### src/rtl/fpu_mul_exception_resolver.sv
// Final exception resolution for the FP multiplier: substitutes special values, keeps sticky flags
// and a saturating exception counter. Optional interrupt output under macro FPU_EXC_IRQ_EN.
module fpu_mul_exception_resolver #(
    parameter int CNT_W = 8
) (
    input  logic             clk,
    input  logic             rst,
    input  logic             in_valid,
    output logic             in_ready,
    input  logic             in_sign,
    input  logic [7:0]       in_exp,
    input  logic [22:0]      in_mant,
    input  logic             invalid_flag,
    input  logic             overflow_flag,
    input  logic             initial_zero_flag,
    output logic             out_valid,
    input  logic             out_ready,
    output logic [31:0]      out_result,
    output logic [2:0]       out_exc,
    input  logic             flag_clear,
    output logic [2:0]       sticky_flags,
    output logic [CNT_W-1:0] exc_count
`ifdef FPU_EXC_IRQ_EN
    ,
    input  logic [2:0]       irq_mask,
    output logic             irq
`endif
);

    localparam logic [31:0] CANON_QNAN = 32'h7FC0_0000;

    // Priority invalid > overflow > zero guarantees a one-hot exception code.
    function automatic logic [34:0] resolve(input logic sign, input logic [7:0] exp,
                                            input logic [22:0] mant, input logic [2:0] flags);
        logic [34:0] r;
        if (flags[2])
            r = {3'b100, CANON_QNAN};
        else if (flags[1])
            r = {3'b010, sign, 8'hFF, 23'h0};
        else if (flags[0])
            r = {3'b001, sign, 31'h0};
        else
            r = {3'b000, sign, exp, mant};
        return r;
    endfunction

    function automatic logic [CNT_W-1:0] sat_inc(input logic [CNT_W-1:0] v, input logic inc);
        logic [CNT_W-1:0] r;
        if (inc && (v != {CNT_W{1'b1}}))
            r = v + CNT_W'(1);
        else
            r = v;
        return r;
    endfunction

    logic        vld_p1;
    logic        sign_p1;
    logic [7:0]  exp_p1;
    logic [22:0] mant_p1;
    logic [2:0]  flags_p1;

    logic        adv_p2;
    logic        take_p1;
    logic        load_p2;
    logic        handshake;
    logic [34:0] resolved_p1;
    logic [2:0]  sticky_next;
    logic [CNT_W-1:0] count_next;

    always_comb begin
        adv_p2      = !out_valid || out_ready;
        in_ready    = !vld_p1 || adv_p2;
        take_p1     = in_valid && in_ready;
        load_p2     = vld_p1 && adv_p2;
        handshake   = out_valid && out_ready;
        resolved_p1 = resolve(sign_p1, exp_p1, mant_p1, flags_p1);
    end

    // Stage 1: capture product and flags
    always_ff @(posedge clk or posedge rst) begin
        if (rst)
            vld_p1 <= 1'b0;
        else
            vld_p1 <= take_p1 || (vld_p1 && !adv_p2);
    end

    always_ff @(posedge clk) begin
        if (take_p1) begin
            sign_p1  <= in_sign;
            exp_p1   <= in_exp;
            mant_p1  <= in_mant;
            flags_p1 <= {invalid_flag, overflow_flag, initial_zero_flag};
        end
    end

    // Stage 2: resolved result register, held while writeback stalls
    always_ff @(posedge clk or posedge rst) begin
        if (rst) begin
            out_valid  <= 1'b0;
            out_result <= 32'h0;
            out_exc    <= 3'b000;
        end else begin
            if (adv_p2)
                out_valid <= vld_p1;
            if (load_p2) begin
                out_result <= resolved_p1[31:0];
                out_exc    <= resolved_p1[34:32];
            end
        end
    end

    // Status: a result retiring in the same cycle as a clear survives the clear
    always_comb begin
        sticky_next = flag_clear ? 3'b000 : sticky_flags;
        count_next  = flag_clear ? '0 : exc_count;
        if (handshake)
            sticky_next = sticky_next | out_exc;
        count_next = sat_inc(count_next, handshake && (|out_exc));
    end

    always_ff @(posedge clk or posedge rst) begin
        if (rst) begin
            sticky_flags <= 3'b000;
            exc_count    <= '0;
        end else begin
            sticky_flags <= sticky_next;
            exc_count    <= count_next;
        end
    end

`ifdef FPU_EXC_IRQ_EN
    always_ff @(posedge clk or posedge rst) begin
        if (rst)
            irq <= 1'b0;
        else
            irq <= |(sticky_next & irq_mask);
    end
`endif

endmodule

### config.mk
export PLATFORM = asap7
export DESIGN_NAME = fpu_mul_exception_resolver
export DESIGN_NICKNAME = d
export VERILOG_FILES = /design/src/rtl/fpu_mul_exception_resolver.sv
export SDC_FILE = /design/constraint.sdc
export NUM_CORES = 1
export LEC_CHECK = 0
export CAP_MARGIN = 20
export CORE_UTILIZATION = 45
export CORNER = BC
export DETAILED_ROUTE_END_ITERATION = 12
export DONT_BUFFER_PORTS = 1
export PLACE_DENSITY = 0.73
export SLEW_MARGIN = 20
export SYNTH_ARGS = -nofsm -noshare
export SYNTH_HDL_FRONTEND = slang
export SYNTH_SLANG_ARGS = --single-unit
### constraint.sdc
# times in ps, capacitances in fF
create_clock -name clk -period 200 [get_ports clk]
set_input_delay 0 -clock clk [delete_from_list [all_inputs] [get_ports clk]]
set_output_delay 0 -clock clk [all_outputs]
set_load 1 [all_outputs]
==> run summary, run 1 <==
Ranked by instance count, the synthesized netlist is headed by INVx1_ASAP7_75t_R, DFFASRHQNx1_ASAP7_75t_R, NOR2x1_ASAP7_75t_R. Pin placement for this block handled 88 I/O pins. Setup repair after global routing left no endpoint under its margin.

The cell chosen for the clock root was BUFx2_ASAP7_75t_R. The total overflow left after global routing is 0. The simple-gate portion of the synthesized area works out to 0.1312. Clock tree synthesis inserted a total of 9 buffers. The xor and xnor fraction of the mapped netlist area is 0.01010. The logs give 48 ps for the clock insertion delay at the later pin of the skew report and 3764 for the detailed-route via count. The core footprint is 106.4 um^2.

The tools report the endpoint required time on the critical path as 237 ps. VDD sags by at most 6.680 mV. The number of rows in the core area came out at 38.

The ratio of final minimum period to clock period is 0.9784, and the number of synthesized register bits is 83. Weighted congestion at the end of routability-driven global placement: 0.5186. Ranked by total cell area, the synthesized netlist is headed by DFFASRHQNx1_ASAP7_75t_R, DFFHQNx1_ASAP7_75t_R, NOR2x1_ASAP7_75t_R.

The run gives 0 as the post-CTS repair timing setup buffer count. The peak fanout along the critical path is 4, and the clock transition time at the flip-flop clock pins of the worst setup and hold paths is 27 ps. The worst register-to-register path has a depth of 5. The unique cell type count in the Yosys netlist was 29; the HPWL after detailed placement was 609.1 um. The H-tree was split into 3 levels. The tools report the share of the yosys chip area belonging to registers as 0.5784.

The tightest min-delay check is of the in2reg type. The main combinational cell family by area after synthesis is compound AO/OA/AOI/OAI gates. The compound-cell area share of the yosys netlist was 0.2049; the mean instance size in the synthesized netlist was 0.1549 um^2. The worst-case clock skew came out at 4.698 ps. Element type at the critical path start: a flip-flop. For the final count of negative-setup-slack endpoints, the log shows 0. For this design, the CTS-stage hold fixing added 102 buffers. For this block, the initial DRC count from the detailed router was 69.

The number of slew-limit violations in the final report was 0. The share of flip-flops with an asynchronous set or reset after synthesis works out to 0.5783. The total power per unit cell area is 20910 nW/um^2, and the post-cts resize count is 0. The remaining max-slew budget at the tightest pin is 0.5209, and the ratio of routed vias to standard cells is 5.809. For the total wire length, the log shows 1.056 mm. Most frequently used cell type in the post-synthesis netlist: INVx1_ASAP7_75t_R. The routed length per instance was 1.630 um; the overall global routing resource usage was 0.07501.

The run gives 0 as the number of antenna-violating nets in the routed design. The cell area after synthesis was 49.11 um^2. The tools report the net count of the finished layout as 607. The run gives 233 ps as the data arrival time at the worst-slack endpoint. The share of cells above drive strength 1 is 0.4318, and the number of warnings reported in the yosys synthesis log is 1. Across the run, the number of max-cap violations was 0. The initial standard-cell utilization of the core is 0.4616. Static timing analysis puts the maximum clock frequency at 5.110 GHz. The worst hold path was traced through 5 stages.

First-pass GRT wire length: 1.474 mm. The tools report the DRC violation count after routing as 0. The floorplan die width came out at 12.45 um. Cell accounting for the most synthesized area: DFFASRHQNx1_ASAP7_75t_R.

Entering global routing, the biggest net connects 49 pins. The pre-antenna-repair detailed-routing pass consisted of 3 iterations. The number of endpoints with negative hold slack in the final report was 0; the adder-cell share of the synthesized area was 0. For the total leakage power, the log shows 32.45 nW. The flow ran to the end, and the final reports show no timing, DRC or antenna violations. TritonCTS built the clock tree. The number of buffers inserted by port buffering came out at 0.

From bottom edge to top edge, the die measures 12.45 um. Number of global-route vias before repair: 3228. The critical path capture point type was a flip-flop.

The number of buffers on the longest clock path came out at 2. The clock net in this run drives a total of 83 sinks. The most frequently used flop master after synthesis is DFFASRHQNx1_ASAP7_75t_R. The die covers 154.9 um^2. For the final routed database, the setup TNS stands at 0 ps.

The logs give 0.6499 for the share of the core filled with cells in the final layout and 0 for the antenna diode instance count. The cell count after synthesis was 317. By startpoint and endpoint, the worst setup path is classified as reg2reg.

The routed design could run at a clock period as short as 195.7 ps. The area growth from synthesis to layout is 40.80%. At the pin with the least slew margin, the transition time is 153.3 ps. The top cell type's share of synthesized area works out to 0.3705.
[cells by family after synthesis]
kind of cell | after synthesis
AOI/OAI and AO/OA | 90
DFF | 83
other | 1
buffers and inverters | 70
xor gates and xnor gates | 3
and+or+nand+nor | 70
[worst max-delay path, stage by stage (launching register included)]
cell and delay (ps):
DFFASRHQNx1_ASAP7_75t_R 52, OR5x1_ASAP7_75t_R 39, OR4x1_ASAP7_75t_R 38, OR3x4_ASAP7_75t_R 36, OAI21x1_ASAP7_75t_R 6, BUFx2_ASAP7_75t_R 15
[registers in the layout, summed over array words and instances, names as in the netlist]
name	cells
exc_count	8
out_result	32
mant_p1	23
sign_p1	1
sticky_flags	3
out_valid	1
flags_p1	3
exp_p1	8
vld_p1	1
out_exc	3
[area by class of cell]
cell class,count,area [um^2]
tap,76,2.216
tie,48,2.100
clock inverter,1,0.07290
sequential,83,28.40
fill,496,37.24
inverter,54,2.362
timing repair buffer,208,15.62
clock buffer,15,1.371
multi-input combinational,163,17.00
[power by group]
part           switching, W  leakage [nW]  internal, W
Sequential        0.0000752          10.7     0.000650
Combinational      0.000176          20.8     0.000195
Clock              0.000205         0.995     0.000144
[path summary, 6_finish.rpt]
kind / start / slack (ps) / to
min: flag_clear / 9 / exc_count[4]
min in group asynchronous: rst / 18 / out_result[17]
max: exc_count[2] / 4 / exc_count[7]
min reg2reg: mant_p1[8] / 33 / out_result[8]
max reg2reg: exc_count[2] / 4 / exc_count[7]
max in group asynchronous: rst / 150 / out_result[24]
[through the flow]
stage / hold WS [ps] / total power, W / area, um^2 / setup slack, ps / instances
floorplan: -4.337 / 0.0009604 / 51.16 / 18.38 / 364
global placement: -3.686 / 0.0009931 / 53.63 / 18.03 / 439
detailed placement: -3.396 / 0.0009973 / 53.63 / 15.48 / 439
CTS: -37.62 / 0.001394 / 62.50 / 5.449 / 557
global route: 5.348 / 0.001495 / 69.14 / 0.1002 / 648
finish: 9.080 / 0.001446 / 69.14 / 4.311 / 648
[placed cells by master (no fill, tap or decap), types with 2 or more instances in the layout]
| master | n |
|---|---|
| OAI22x1_ASAP7_75t_R | 22 |
| XNOR2x2_ASAP7_75t_R | 2 |
| INVx1_ASAP7_75t_R | 54 |
| AO21x1_ASAP7_75t_R | 37 |
| TIEHIx1_ASAP7_75t_R | 48 |
| OA211x2_ASAP7_75t_R | 10 |
| OR4x1_ASAP7_75t_R | 5 |
| BUFx8_ASAP7_75t_R | 2 |
| BUFx6f_ASAP7_75t_R | 4 |
| OAI21x1_ASAP7_75t_R | 6 |
| DFFASRHQNx1_ASAP7_75t_R | 48 |
| BUFx2_ASAP7_75t_R | 204 |
| AO32x1_ASAP7_75t_R | 3 |
| DFFHQNx1_ASAP7_75t_R | 35 |
| OR2x2_ASAP7_75t_R | 3 |
| NAND2x1_ASAP7_75t_R | 4 |
| BUFx3_ASAP7_75t_R | 11 |
| OR3x1_ASAP7_75t_R | 7 |
| OA21x2_ASAP7_75t_R | 2 |
| NOR2x1_ASAP7_75t_R | 43 |
| AOI21x1_ASAP7_75t_R | 9 |
[layer usage]
metal / vias to the layer above / global-route usage / routed length (um)
M1: 1488 / - / -
M2: 1982 / 0.1602 / 375
M3: 242 / 0.1407 / 515
M4: 52 / 0.03711 / 116
M5: 0 / 0.03430 / 47
M6: 0 / 0 / 0
M7: - / 0 / 0
No activity file was read; power rests on OpenSTA's default activity.
==> inputs of run 2 (changes only) <==
CAP_MARGIN = unset   (was 20)
CORE_UTILIZATION = 35   (was 45)
GPL_TIMING_DRIVEN = 0   (was unset)
PLACE_DENSITY = 0.62   (was 0.73)
==> run summary, run 2 (synthesis gave the netlist of run 1 again) <==
The run finished, with violations left. The checks that failed: negative hold slack. The cell family contributing the most delay on the critical path is simple AND/OR/NAND/NOR gates. The slowest stage of the critical path belongs to the cell DFFASRHQNx1_ASAP7_75t_R. The routing usage on M4 was 0.02742; the routed length per instance was 1.698 um. TritonCTS built the clock tree. The number of endpoints with negative hold slack in the final report is 1. Setup total negative slack on the finished layout was measured at 0 ps. The remaining max-slew budget at the tightest pin was 0.5123. STA classifies the critical path startpoint as a flip-flop. The endpoint identified for the worst register-to-register timing path is exc_count[6]. The root buffer cell chosen for the clock tree is BUFx4_ASAP7_75t_R. Data on the critical path is required at its endpoint by 234 ps. HPWL after detailed placement: 685 um. The tools report the antenna diode instance count as 0. Setup violations remaining at the end of the flow were counted as 0. In this run the count of I/O pins placed on the die edge is 88. The tools report the highest clock rate as 5.145 GHz. The flip-flop count of the largest register after layout was 32. The routing layer with the top usage in global route was M2.

The sequential cells in the finished layout cover a total of 28.40 um^2. The die covers 191.7 um^2. The logs give 0.5528 for the weighted congestion at the end of routability-driven global placement and 0.06817 for the overall global routing resource usage. Critical path capture point type: a flip-flop. The finished cells cover 69.18 um^2. The clock period minus final worst setup slack was 194.4 ps.

The worst hold-check slack was -0.3725 ps; the clock transition time at the flip-flop clock pins of the worst setup and hold paths was 18 ps. The total wire length was 1.117 mm. Clock latency on the worst-skew pair, taken at its later pin, is 47 ps. For this design, the sink count on the clock tree is 83. After the first detailed-routing iteration, the DRC count stood at 79.

The number of levels the H-tree was split into was 3; the number of rows in the core area was 43. Setup slack on the worst reg-to-reg path comes out at 6 ps. The data arrival time at the worst-slack endpoint was 228 ps; the transition time at the pin with the least slew margin was 156.1 ps.

The total power per unit cell area is 20990 nW/um^2. The initial standard-cell utilization of the core was 0.3593; the ratio of routed vias to standard cells was 5.813. Port buffering added 0 buffers. The number of inserted filler cells in the final layout is 685, and the number of global-route vias before repair is 3385.

The library cell used most frequently in the layout, excluding fill and tap cells, is BUFx2_ASAP7_75t_R. The tools report the critical register-to-register path startpoint as exc_count[0]. The number of buffers and inverters on the critical path is 0. The first global-routing pass estimated 1.646 mm of wire. In the final layout, the registers with the most flip-flops are out_result (32), mant_p1 (23).

The detail route stage leaves a number of antenna-violating nets equal to 0. The M2 capacity usage during global routing is 0.1412. Overall overflow remaining after global route: 0. The top cell types in the final layout, fill and taps aside, are BUFx2_ASAP7_75t_R, INVx1_ASAP7_75t_R, DFFASRHQNx1_ASAP7_75t_R, TIEHIx1_ASAP7_75t_R, NOR2x1_ASAP7_75t_R. The floorplan die width came out at 13.84 um. The peak fanout along the critical path is 5, and the area of the multi-input gates is 17.00 um^2. Fraction of M3 tracks used by global routing: 0.1342. Detailed routing inserted a total of 3825 vias. The cell count of the worst reg-to-reg path is 4. Entering global routing, the biggest net connects 49 pins.

The largest register by flop count is out_result. Once placement finished, the instance area stood at 53.68 um^2. Setup repair after global routing left no endpoint under its margin. After the last flow step, the layout net total stands at 607. Max-cap violations in this run came to 0. The run gives 5.480 mV as the maximum resistive drop on vdd. The area overhead of the layout relative to synthesis was 40.89%. The worst hold path belongs to the class in2async.

The share of cells above drive strength 1 was 0.4336; the DRC violation count after routing was 0. The analysis attributes to cell leakage a power of 32.10 nW. The ratio of final minimum period to clock period is 0.9718. Traced cell by cell, the critical path runs through OR5x1 -> OR4x1 -> OR4x2 -> XNOR2x1. Across the routed clock network, the largest skew measured is 3.091 ps. In this run the vertical extent of the chip is 13.84 um. The core region is 136.7 um^2.

For this run, the slowest stage of the critical path takes 54 ps. Worst setup path category: reg2reg. The run gives 0 as the number of slew-limit violations in the final report. The first TritonRoute pass finished after 4 iterations. Counting along the longest clock path gives a buffer depth of 2. For the number of buffers created by CTS, the log shows 9.
[run 2: worst min-delay path, delay by kind of cell]
family / cells / cell delay (ps)
buf+inv: 3 / 77
[run 2: worst max path at each step]
stage	start	end	slack, ps	cells after the start
after floorplan	exc_count[0]	exc_count[6]	18	4
after global placement	exc_count[0]	exc_count[6]	11	4
after detailed placement	exc_count[0]	exc_count[6]	9	4
after CTS	exc_count[0]	exc_count[6]	6	4
after global routing	out_valid	out_result[17]	1	6
final	exc_count[0]	exc_count[6]	6	4
[run 2: timing repair]
| action | CTS | global route |
|---|---|---|
| resized for setup | 0 | 1 |
| setup buffers | 0 | 0 |
| hold buffers | 101 | 91 |
| hold endpoints to repair | 110 | 36 |
| endpoints found under the setup margin | 0 | 6 |
[run 2: layer usage]
| layer | wire length [um] | up-vias |
|---|---|---|
| M7 | 0 | - |
| M6 | 0 | 0 |
| M5 | 59 | 0 |
| M4 | 101 | 64 |
| M3 | 547 | 227 |
| M2 | 408 | 2046 |
| M1 | - | 1488 |
[run 2: area by class of cell]
class | instances | share of cell area
flip-flops and latches | 83 | 0.4105
multi-input cells | 163 | 0.2457
repair buffers | 192 | 0.2023
well taps | 86 | 0.03625
inverters | 54 | 0.03435
tie cells | 48 | 0.03035
clock buffers | 14 | 0.01918
plain buffers | 16 | 0.01897
clock inverters | 2 | 0.002318
[run 2: through the flow]
stage | std cells | utilization | total power [W] | setup slack [ps]
after floorplan | 364 | - | 0.0009604 | 18.38
after global placement | 450 | 0.3927 | 0.0009923 | 11.12
after detailed placement | 450 | 0.3928 | 0.0009949 | 8.923
after CTS | 567 | 0.4575 | 0.001404 | 5.798
after global routing | 658 | 0.5062 | 0.001502 | 0.9758
final | 658 | 0.5062 | 0.001452 | 5.646
[run 2: power breakdown]
group	total [W]	leakage (nW)	switching (W)	internal, W
logic	0.000362	20.3	0.000173	0.000188
registers	0.000731	10.7	0.0000792	0.000651
clock network	0.000360	1.06	0.000210	0.000150
total	0.00145	32.1	0.000462	0.000990
